**config.mk**
```make
export PLATFORM = asap7
export DESIGN_NAME = mon_sender
export DESIGN_NICKNAME = d
export VERILOG_FILES = /design/src/rtl/mon_pkg.sv /design/src/rtl/mon_fifo.sv /design/src/rtl/mon_sender.sv
export SDC_FILE = /design/constraint.sdc
export NUM_CORES = 1
export LEC_CHECK = 0
export BUFFER_PORTS_ARGS = -buffer_cell BUFx2_ASAP7_75t_R
export CAP_MARGIN = 20
export CORE_ASPECT_RATIO = 0.6
export CORE_MARGIN = 2
export CORE_UTILIZATION = 56
export CORNER = TC
export CTS_CLUSTER_DIAMETER = 10
export DETAILED_ROUTE_END_ITERATION = 10
export PLACE_DENSITY = 0.85
export SLEW_MARGIN = 30
export SYNTH_ARGS = -nofsm -noshare
export SYNTH_HDL_FRONTEND = slang
export SYNTH_HIERARCHICAL = 1
export SYNTH_MINIMUM_KEEP_SIZE = 0
export SYNTH_SLANG_ARGS = --single-unit
```
**constraint.sdc**
```tcl
# times in ps, capacitances in fF
create_clock -name clk -period 345 [get_ports clk]
set_input_delay 34.5 -clock clk [delete_from_list [all_inputs] [get_ports clk]]
set_output_delay 34.5 -clock clk [all_outputs]
set_load 5 [all_outputs]
```
**src/rtl/mon_pkg.sv**
```systemverilog
// Shared definitions for the monitor link sender.
//   link_state_t : link health encoding (IDLE / RUN / STARVED)
//   MON_WIDTH    : default data word width on the receiver bus
//   UNDERRUN_MAX : saturation value of the underrun counter
//   sat_inc8     : saturating 8-bit increment helper
package mon_pkg;

    typedef enum logic [1:0] {
        IDLE    = 2'd0,
        RUN     = 2'd1,
        STARVED = 2'd2
    } link_state_t;

    localparam int         MON_WIDTH    = 8;
    localparam logic [7:0] UNDERRUN_MAX = 8'hFF;

    // Increment by one, holding at UNDERRUN_MAX.
    function automatic logic [7:0] sat_inc8(input logic [7:0] v);
        if (v == UNDERRUN_MAX) begin
            return v;
        end else begin
            return v + 8'd1;
        end
    endfunction

endpackage

```
**src/rtl/mon_fifo.sv**
```systemverilog
// Small synchronous FIFO feeding the monitor link sender.
// Ports:
//   clk, rst_n      : clock, asynchronous active-low reset
//   i_push, i_data  : write request and word (ignored while full)
//   i_pop           : read request (ignored while empty)
//   o_head          : word at the read pointer
//   o_full, o_empty : registered occupancy flags
// Storage is not reset; pointers, count and flags are.
module mon_fifo
    import mon_pkg::*;
#(
    parameter int WIDTH = MON_WIDTH,
    parameter int DEPTH = 4
) (
    input  logic             clk,
    input  logic             rst_n,
    input  logic             i_push,
    input  logic [WIDTH-1:0] i_data,
    input  logic             i_pop,
    output logic [WIDTH-1:0] o_head,
    output logic             o_full,
    output logic             o_empty
);

    localparam int AW = $clog2(DEPTH);
    localparam int CW = AW + 1;

    logic [WIDTH-1:0] r_mem [DEPTH];
    logic [AW-1:0]    r_wr_ptr;
    logic [AW-1:0]    r_rd_ptr;
    logic [CW-1:0]    r_count;
    logic             r_full;
    logic             r_empty;

    logic             w_do_push;
    logic             w_do_pop;
    logic [CW-1:0]    w_count_nxt;

    assign w_do_push = i_push && !r_full;
    assign w_do_pop  = i_pop && !r_empty;

    // Next occupancy: a simultaneous push and pop leaves it unchanged.
    always_comb begin
        w_count_nxt = r_count;
        if (w_do_push && !w_do_pop) begin
            w_count_nxt = r_count + CW'(1);
        end else if (!w_do_push && w_do_pop) begin
            w_count_nxt = r_count - CW'(1);
        end else begin
            w_count_nxt = r_count;
        end
    end

    // Pointers, count and flags; flags are registered so in_ready has no path from sel.
    always_ff @(posedge clk or negedge rst_n) begin
        if (!rst_n) begin
            r_wr_ptr <= '0;
            r_rd_ptr <= '0;
            r_count  <= '0;
            r_full   <= 1'b0;
            r_empty  <= 1'b1;
        end else begin
            if (w_do_push) begin
                r_wr_ptr <= r_wr_ptr + AW'(1);
            end
            if (w_do_pop) begin
                r_rd_ptr <= r_rd_ptr + AW'(1);
            end
            r_count <= w_count_nxt;
            r_full  <= (w_count_nxt == CW'(DEPTH));
            r_empty <= (w_count_nxt == CW'(0));
        end
    end

    // Storage array write port.
    always_ff @(posedge clk) begin
        if (w_do_push) begin
            r_mem[r_wr_ptr] <= i_data;
        end
    end

    assign o_head  = r_mem[r_rd_ptr];
    assign o_full  = r_full;
    assign o_empty = r_empty;

endmodule

```
**src/rtl/mon_sender.sv**
```systemverilog
// Monitor link sender: buffers producer words and presents one on `data`
// per rising edge of the receiver's `sel` strobe, tracking link health.
// Ports:
//   clk, rst            : clock, asynchronous active-low reset
//   in_data, in_valid   : producer word and valid
//   in_ready            : FIFO not full (registered state only)
//   sel                 : advance strobe from the receiver
//   data                : word presented to the receiver
//   link_state          : 0 IDLE, 1 RUN, 2 STARVED
//   underrun_cnt        : saturating count of requests made while empty
module mon_sender
    import mon_pkg::*;
#(
    parameter int WIDTH = MON_WIDTH,
    parameter int DEPTH = 4
) (
    input  logic             clk,
    input  logic             rst,
    input  logic [WIDTH-1:0] in_data,
    input  logic             in_valid,
    output logic             in_ready,
    input  logic             sel,
    output logic [WIDTH-1:0] data,
    output logic [1:0]       link_state,
    output logic [7:0]       underrun_cnt
);

    logic             r_sel_q;
    logic [WIDTH-1:0] r_data;
    link_state_t      r_state;
    logic [7:0]       r_underrun_cnt;

    logic             w_req;
    logic             w_pop;
    logic             w_underrun;
    logic             w_push;
    logic             w_full;
    logic             w_empty;
    logic [WIDTH-1:0] w_head;

    // A request is a rising edge of sel; a held-high sel yields one request.
    assign w_req      = sel && !r_sel_q;
    assign w_pop      = w_req && !w_empty;
    assign w_underrun = w_req && w_empty;
    // An empty FIFO never bypasses: a same-cycle push is stored, the request underruns.
    assign w_push     = in_valid && !w_full;

    mon_fifo #(
        .WIDTH (WIDTH),
        .DEPTH (DEPTH)
    ) u_fifo (
        .clk     (clk),
        .rst_n   (rst),
        .i_push  (w_push),
        .i_data  (in_data),
        .i_pop   (w_pop),
        .o_head  (w_head),
        .o_full  (w_full),
        .o_empty (w_empty)
    );

    // Edge detect, output word register, link FSM and underrun counter.
    always_ff @(posedge clk or negedge rst) begin
        if (!rst) begin
            r_sel_q        <= 1'b0;
            r_data         <= '0;
            r_state        <= IDLE;
            r_underrun_cnt <= 8'd0;
        end else begin
            r_sel_q <= sel;
            if (w_pop) begin
                r_data <= w_head;
            end
            if (w_underrun) begin
                r_underrun_cnt <= sat_inc8(r_underrun_cnt);
            end
            case (r_state)
                IDLE: begin
                    if (w_pop) begin
                        r_state <= RUN;
                    end
                end
                RUN: begin
                    if (w_underrun) begin
                        r_state <= STARVED;
                    end
                end
                STARVED: begin
                    if (w_pop) begin
                        r_state <= RUN;
                    end
                end
                default: begin
                    r_state <= IDLE;
                end
            endcase
        end
    end

    assign in_ready     = !w_full;
    assign data         = r_data;
    assign link_state   = r_state;
    assign underrun_cnt = r_underrun_cnt;

endmodule

```
* After elaboration in Yosys (flattened, before gate mapping)
Memories as Yosys holds them, arrays and structs flattened. A register that Yosys moved wholly into a read port is not among the register bits. Index checks and enable logic that the tools add are counted.
Word-level totals: register bits after elaboration 20, word-level logic and storage cells 47, output and inout port bits 19, memories kept 1, input bits 12, bits in writable memories 32
Operators by class: multiplexer cells 7, reduce and logical (&&, ||, !) cells 19, equality and inequality tests 6, add/subtract/negate cells 5, bitwise logic cells 1
Memory list:
- u_fifo.r_mem | words 4, width 8, read ports 1, clocked after Yosys merged registers in 1, write ports 1, RTL line mon_fifo.sv:28 | logic [WIDTH-1:0] r_mem [DEPTH];
Operators by type and width (count):
- adder 8 x 1 -> 8 bit, second input constant | 1
- equality test 8 bit, second input constant | 1
- logical AND 1 bit | 8
- logical NOT 1 bit | 6
- 2-to-1 mux 3 bit | 2
- adder 2 x 1 -> 2 bit, second input constant | 2
- 2-to-1 mux 2 bit | 2
- one-hot mux 2 bit (2 select lines) | 1
- AND reduction 2 bit | 2
- adder 3 x 1 -> 3 bit, second input constant | 1
- equality test 3 bit, second input constant | 1
- logical NOT 3 bit | 1
- subtractor 3 x 1 -> 3 bit, second input constant | 1
- equality test 2 x 1 -> 1 bit, second input constant | 1
- equality test 2 bit, second input constant | 1
- logical NOT 2 bit | 1
- 2-to-1 mux 1 bit | 2
- != test 2 x 1 -> 1 bit, second input constant | 1
- != test 2 bit, second input constant | 1
- OR reduction 2 bit | 1
- inverter 1 bit | 1

* Logic depth before layout (Yosys ltp)
Gate-level depths: netlist (run 1).
depth after elaboration 8, depth in mapped cells 9, gate-level depth less buffers 7

* Modules after synthesis
The synthesis (run 1) kept the hierarchy.
Modules (own cells, without submodules):
- mon_fifo | area an instance 28.679 um^2, sequential area each 12.743 um^2, times used 1, cells each 215
- mon_sender | area an instance 13.209 um^2, sequential area each 7.203 um^2, times used 1, cells each 88

* Worst setup path after synthesis (run 1)
Ideal clock, no wire load.
path kind register -> register, from register u_fifo.r_full (netlist: u_fifo/o_full), to memory u_fifo/r_mem[3][2] in the netlist's numbering, setup time 17.5 ps, arrival 280.2 ps, buffers on the path 2, cell stages (with the launch flop) 10, required time 327.5 ps, clock period less this slack 297.7 ps, path slack 47.3 ps, cells stage by stage DFFASRHQNx1 INVx1 INVx1 AND2x2 NAND2x2 OR3x1 BUFx6f BUFx12f NAND2x2 OA21x2
On the way: cells in the longest elaborated chain, start to end 5
RTL lines:
- start: declaration | RTL line mon_fifo.sv:32 | logic r_full;
- start signal: assignment | RTL line mon_fifo.sv:70 | r_full <= (w_count_nxt == CW'(DEPTH));
- logical NOT 1 bit
- named net in_ready | RTL line mon_sender.sv:21 | output logic in_ready,
- logical AND 1 bit | RTL line mon_sender.sv:46 | assign w_push = in_valid && !w_full;
- named net w_push | RTL line mon_sender.sv:36 | logic w_push;
- logical AND 1 bit | RTL line mon_fifo.sv:39 | assign w_do_push = i_push && !r_full;
- 2-to-1 mux 1 bit | RTL line mon_fifo.sv:77 | if (w_do_push) begin
- 2-to-1 mux 1 bit (implied by the code) | RTL line mon_fifo.sv:78 | r_mem[r_wr_ptr] <= i_data;
- end: declaration | RTL line mon_fifo.sv:28
The timed path passes the listed nets, and every way through them passes these cells.

* Worst setup path in the final report (run 1)
from register u_fifo.r_empty (netlist: u_fifo/o_empty), to register u_fifo.r_empty (netlist: u_fifo/o_empty)
On the way: cells in the longest elaborated chain, start to end 7
RTL lines:
- start: declaration | RTL line mon_fifo.sv:33 | logic r_empty;
- start signal: assignment | RTL line mon_fifo.sv:71 | r_empty <= (w_count_nxt == CW'(0));
- logical NOT 1 bit (*) | RTL line mon_sender.sv:43 | assign w_pop = w_req && !w_empty;
- logical AND 1 bit (*) | RTL line mon_sender.sv:43
- named net w_pop | RTL line mon_sender.sv:34 | logic w_pop;
- logical AND 1 bit (*) | RTL line mon_fifo.sv:40 | assign w_do_pop = i_pop && !r_empty;
- logical AND 1 bit / logical NOT 1 bit (equally long branches) | RTL line mon_fifo.sv:47, mon_fifo.sv:45
- 2-to-1 mux 3 bit / logical AND 1 bit (equally long branches) | RTL line mon_fifo.sv:47, mon_fifo.sv:45
- 2-to-1 mux 3 bit (*) | RTL line mon_fifo.sv:45 | if (w_do_push && !w_do_pop) begin
- logical NOT 3 bit (*) | RTL line mon_fifo.sv:71
Mark *: on every way through the listed nets, which the timed path passes. The rest lies on a longest branch. A chain may end at the register's enable or synchronous reset.

==> impl_metrics.env, run 1 <==
export IMPL_period_minus_slack_ps=313
export IMPL_io_buffers=30
export IMPL_max_cap_violations=0
export IMPL_vdd_drop_max_uv=9340
export IMPL_die_w_um=15.2
export IMPL_fillers=391
export IMPL_grt_first_pass_wirelength_um=1120
export IMPL_cts_htree_levels=3
export IMPL_synth_simple_area_share_pct=21.7
export IMPL_drt_wirelength_per_cell_um=1.60
export IMPL_rsz0062_at_grt="no"
export IMPL_dpl_cell_area_um2=45.3
export IMPL_reg2reg_from="u_fifo/o_empty"
export IMPL_reg2reg_to="u_fifo/o_empty"
export IMPL_cts_tree="built"
export IMPL_dp_hpwl_um=507
export IMPL_synth_area_um2=41.9
export IMPL_synthAdderAreaFrac_pct=0
export IMPL_yosysSeqAreaShare_pct=47.6
export IMPL_ys_seq_elements=60
export IMPL_fin_area_um2=47.6
export IMPL_slew_headroom_pct=60.9
export IMPL_reg2regPathDepth=6
export IMPL_max_freq_ghz=3.19
export IMPL_clk_latency_ps=60
export IMPL_syn_to_final_growth_pct=13.6
export IMPL_synthXorXnorAreaFrac_pct=3.48
export IMPL_synth_cells=303
export IMPL_grt_pass1_vias=2447
export IMPL_overflow=0
export IMPL_multi_input_area_um2=18.2
export IMPL_finalSetupViolCount=0
export IMPL_cts_buffers=9
export IMPL_power_mw=1.13
export IMPL_fin_ws_ps=31.8
export IMPL_syn_area_per_cell_um2=0.138
export IMPL_setup_tns_ps=0
export IMPL_drive_above_1_share_pct=32.7
export IMPL_grt_max_degree=29
export IMPL_initial_utilization_pct=58.4
export IMPL_post_route_util_pct=66.3
export IMPL_regArea_um2=19.9
export IMPL_cts_root_buffer="BUFx4"
export IMPL_m2_usage_pct=12.8
export IMPL_n_antenna_cell=0
export IMPL_drt_iter0_markers=76
export IMPL_yosysWarnings=33
export IMPL_vias=2756
export IMPL_synth_distinct_cells=35
export IMPL_coreArea_um2=71.7
export IMPL_clk_pin_slew_ps=19
export IMPL_maxSlewViolCount=0
export IMPL_clk_path_buf_depth=2
export IMPL_viasPerCell=6.50
export IMPL_outcome="finished, final reports clean"
export IMPL_skew_ps=3.56
export IMPL_path_max_fanout=12
export IMPL_use_m3_pct=9.49
export IMPL_rrSetupSlack_ps=32
export IMPL_power_leakage_nw=33.9
export IMPL_hold_viol=0
export IMPL_pin_count=31
export IMPL_ant_nets=0
export IMPL_synth_comb_area_leader="simple AND/OR/NAND/NOR gates"
export IMPL_fin_nets=384
export IMPL_cp_end_kind="flip-flop"
export IMPL_pwr_density_cell_nw_per_um2=23700
export IMPL_required_ps=391
export IMPL_synth_compound_area_share_pct=18.3
export IMPL_place_congestion=0.539
export IMPL_worstPathArrival_ps=359
export IMPL_track_usage_pct=5.43
export IMPL_worst_pin_slew_ps=125
export IMPL_dieArea_um2=162
export IMPL_critPathLaunchType="flip-flop"
export IMPL_hp_class="primary input to asynchronous set/reset pin"
export IMPL_period_share_pct=90.8
export IMPL_path_class="flip-flop to flip-flop"
export IMPL_dp_slack_ps=36.4
export IMPL_busiest_layer="M2"
export IMPL_clock_sink_count=60
export IMPL_drc=0
export IMPL_drt_wl_total_um=680
export IMPL_use_m4_pct=2.60
export IMPL_rows=24
export IMPL_drtPass1Iterations=6
export IMPL_die_h_um=10.7
## cells in the mapped netlist, drive strengths merged
library cell  count  share of area [%]
OA21             22                5.4
OR2               3               0.63
INV              42                4.4
DFFHQN           32                 22
NAND2            21                4.7
XNOR2             7                2.7
OR3              11                2.3
DFFASRHQN        28                 25
OR4               2               0.52
AO21             44                9.3
AND2              7                1.5
AND3              2               0.42
OA211             9                2.5
AOI22             1               0.35
BUF              15                4.3
NAND3             1               0.38
NOR3              2               0.77
XOR2              2               0.77
AND5              1               0.28
OR5               1               0.28
AO32              2               0.56
TIEHI             2               0.21
NOR2             37                7.9
AOI21             1               0.28
AND4              8                2.2
## power by group
part	internal, mW	switching, mW
clock	0.0685	0.0673
combinational	0.271	0.269
sequential	0.374	0.0804
## logic make-up (layout without fill, tap and decap cells)
family	count (synthesis)	in the layout
buf+inv	57	104
other cells	2	28
simple gates	96	96
flops	60	60
xor+xnor	9	9
compound gates	79	79
## worst max path at each step
stage | cells past startpoint | slack (ps) | startpoint | endpoint
6_report | 6 | 32 | u_fifo/o_empty | u_fifo/o_empty
5_1_grt | 6 | 22 | u_fifo/o_empty | u_fifo/o_empty
4_1_cts | 6 | 35 | u_fifo/o_empty | u_fifo/o_empty
3_5_place_dp | 6 | 36 | u_fifo/o_empty | u_fifo/o_full
3_3_place_gp | 6 | 44 | u_fifo/o_empty | u_fifo/o_full
2_1_floorplan | 9 | 47 | u_fifo/o_full | u_fifo/r_mem[3][2]
## state kept, by name (all words and copies together), names as in the netlist
register / flops
r_sel_q: 1
u_fifo/r_count: 3
u_fifo/o_empty: 1
u_fifo/r_wr_ptr: 2
u_fifo/o_full: 1
underrun_cnt: 8
link_state: 2
u_fifo/r_rd_ptr: 2
u_fifo/r_mem: 32
data: 8
## metrics by stage
step	hold slack (ps)	cells
final	5.81	424
after global routing	4.43	424
after CTS	6.11	424
after detailed placement	47.1	398
after global placement	46.6	398
after floorplan	7.83	329
## critical path, cell delays in order, from the launching register on
cell         delay [ps]
DFFASRHQNx1          68
INVx1                54
NOR2x2               44
NAND2x1              37
AND4x2               45
AO32x1               27
OR2x2                20
## cell type report
class | instances | area share, %
flip-flops and latches | 60 | 41.9
tie cells | 28 | 2.57
inverters | 42 | 3.86
clock buffers | 15 | 3.03
well taps | 48 | 2.94
multi-input cells | 184 | 38.3
repair buffers | 47 | 7.38
## what timing repair did
| action | in CTS | in global routing |
|---|---|---|
| hold endpoints to repair | 52 | 0 |
| hold buffers | 11 | 0 |
| resized for setup | 0 | 0 |
| setup buffers | 0 | 0 |
## cell usage in the layout, fill, tap and decap left out, drive strengths merged, types with 11 or more instances in the layout
cell type,Yosys,routed
NOR2,37,37
OA21,22,22
NAND2,21,21
DFFASRHQN,28,28
BUF,15,62
DFFHQN,32,32
OR3,11,11
INV,42,42
TIEHI,2,28
AO21,44,44
## metal layers
layer / part of all wire, % / wire length, um
M4: 11 / 72
M2: 42 / 286
M6: 0 / 0
M3: 45 / 303
M5: 2.8 / 19
M7: 0 / 0
Power figures use the tool's default switching activity.
==> run 2: changes to the inputs <==
- PLACE_DENSITY: 0.85 -> 0.86
==> run 2 against run 1 <==
  * Power rose by 2.6%
  * Largest cell class unchanged
  * Hold slack worse by 3.2 ps
  * Fmax increased by 9.1%
  * Critical path depth unchanged
  * Via count grew 1.5%
  * Clock-buffer cell count rose by 1
  * Global-route usage is 0.35 points higher
  * Final cell count is the same
  * Highest routed layer unchanged
  * First-iteration DRC count rose by 25%
  * Clock power rose by 20%
==> impl_metrics.env, run 2 (synthesis gave the netlist of run 1 again) <==
export IMPL_reg2regPathDepth=6
export IMPL_clk_latency_ps=62
export IMPL_drtPass1Iterations=4
export IMPL_largest_reg_flops=32
export IMPL_cpMaxStageDelayCell="DFFASRHQNx1"
export IMPL_maxSlewViolCount=0
export IMPL_max_cap_violations=0
export IMPL_fin_nets=383
export IMPL_clock_sink_count=60
export IMPL_syn_to_final_growth_pct=14.3
export IMPL_die_h_um=10.7
export IMPL_path_class="flip-flop to flip-flop"
export IMPL_critPathMaxStageDelay_ps=77
export IMPL_outcome="finished, final reports clean"
export IMPL_track_usage_pct=5.78
export IMPL_dp_hpwl_um=537
export IMPL_coreArea_um2=71.7
export IMPL_swShare_pct=36.6
export IMPL_cts_resized=0
export IMPL_drt_wirelength_per_cell_um=1.72
export IMPL_grt_pass1_vias=2441
export IMPL_worstPathArrival_ps=332
export IMPL_cpMostUsedCell="NAND2x1"
export IMPL_n_antenna_cell=0
export IMPL_drt_wl_total_um=729
export IMPL_grt_max_degree=34
export IMPL_worst_pin_slew_ps=132
export IMPL_hp_class="primary input to asynchronous set/reset pin"
export IMPL_place_congestion=0.558
export IMPL_dieArea_um2=162
export IMPL_rows=24
export IMPL_die_w_um=15.2
export IMPL_p_switching_mw=0.424
export IMPL_drt_iter0_markers=95
export IMPL_drive_above_1_share_pct=32.7
export IMPL_period_share_pct=83.2
export IMPL_top_register="u_fifo/r_mem"
export IMPL_cp_end_kind="flip-flop"
export IMPL_rrSetupSlack_ps=58
export IMPL_dp_slack_ps=58.7
export IMPL_period_minus_slack_ps=287
export IMPL_max_freq_ghz=3.48
export IMPL_crit_chain="NAND2x1, NOR2x2, NAND2x1, AND4x2, AO32x1, OR2x2"
export IMPL_pin_count=31
export IMPL_grt_first_pass_wirelength_um=1180
export IMPL_power_frac_comb_pct=46.6
export IMPL_rsz0062_at_grt="no"
export IMPL_critPathBufInv=0
export IMPL_p_int_mw=0.735
export IMPL_path_max_fanout=10
export IMPL_vias=2798
export IMPL_pwr_density_cell_nw_per_um2=24200
export IMPL_io_buffers=30
export IMPL_power_leakage_nw=34.4
export IMPL_skew_ps=3.62
export IMPL_cts_root_buffer="BUFx4"
export IMPL_critPathTopFamily="simple AND/OR/NAND/NOR gates"
export IMPL_final_common_cell="BUFx2"
export IMPL_overflow=0
export IMPL_setup_tns_ps=0
export IMPL_clk_path_buf_depth=2
export IMPL_cts_htree_levels=3
export IMPL_drc=0
export IMPL_reg2reg_to="u_fifo/o_empty"
export IMPL_reg2reg_from="r_sel_q"
export IMPL_fin_ws_ps=57.8
export IMPL_hold_viol=0
export IMPL_initial_utilization_pct=58.4
export IMPL_seqPwrFrac_pct=39.4
export IMPL_critPathLaunchType="flip-flop"
export IMPL_required_ps=390
export IMPL_ant_nets=0
export IMPL_viasPerCell=6.60
export IMPL_cts_tree="built"
export IMPL_vdd_drop_max_uv=9450
export IMPL_clk_pin_slew_ps=20
export IMPL_final_cell_mix="BUFx2 (44), INVx1 (42), AO21x1 (42)"
export IMPL_pwr_share_clk_pct=14.0
export IMPL_slew_headroom_pct=58.9
export IMPL_finalSetupViolCount=0
export IMPL_cts_buffers=9
-- run 2: cell count changes in the layout (fill, tap and decap cells not counted) --
cell and change:
BUFx10 +1, BUFx2 -1, BUFx3 -1, BUFx4f -1, BUFx8 +2
-- run 2: metrics by stage --
step	cell area [um2]	hold WS, ps	utilization, %	cells	power [mW]
6_report	47.9	2.64	66.7	424	1.16
5_1_grt	47.9	2.48	66.7	424	1.20
4_1_cts	47.9	3.53	66.7	424	1.16
3_5_place_dp	45.3	47.2	63.1	397	1.00
3_3_place_gp	45.3	46.7	63.1	397	0.990
2_1_floorplan	43.0	7.83	-	329	0.944
-- run 2: layout make-up --
class,count,area (um2)
tie,28,1.22
inverter,42,1.84
tap,48,1.40
multi-input combinational,184,18.2
timing repair buffer,46,3.43
clock buffer,16,1.81
fill,371,23.9
sequential,60,19.9
-- run 2: per-layer routing --
| layer | wire (um) | GRT usage (%) |
|---|---|---|
| M7 | 0 | 0 |
| M6 | 0 | 0 |
| M5 | 21 | 1.87 |
| M4 | 80 | 2.89 |
| M3 | 321 | 10.1 |
| M2 | 305 | 13.5 |
-- run 2: worst register-to-register path, delay by kind of cell, from the launching register on --
kind | cells | stage delay (ps)
DFF | 1 | 77
and+or+nand+nor | 5 | 165
AOI/OAI and AO/OA | 1 | 29
-- run 2: worst max-delay path by stage --
stage / startpoint / endpoint / slack [ps] / cells after the start
4_1_cts: u_fifo/o_full / u_fifo/r_mem[3][5] / 60 / 8
3_5_place_dp: u_fifo/o_full / u_fifo/r_mem[3][5] / 59 / 8
3_3_place_gp: u_fifo/o_full / u_fifo/r_mem[3][6] / 67 / 8
5_1_grt: u_fifo/o_full / u_fifo/r_mem[3][4] / 48 / 8
6_report: r_sel_q / u_fifo/o_empty / 58 / 6
2_1_floorplan: u_fifo/o_full / u_fifo/r_mem[3][2] / 47 / 9
-- run 2: repair_timing --
action                    CTS  global route
hold buffers               11             0
setup buffers               0             0
hold endpoints to repair   58             0
-- run 2: power by group through the flow --
| stage | Clock (mW) | Combinational, mW | Sequential, mW |
|---|---|---|---|
| finish | 0.163 | 0.540 | 0.457 |
| global placement | 0 | 0.529 | 0.461 |
| global route | 0.171 | 0.566 | 0.463 |
| detailed placement | 0 | 0.538 | 0.463 |
| CTS | 0.165 | 0.541 | 0.457 |
| floorplan | 0 | 0.494 | 0.450 |
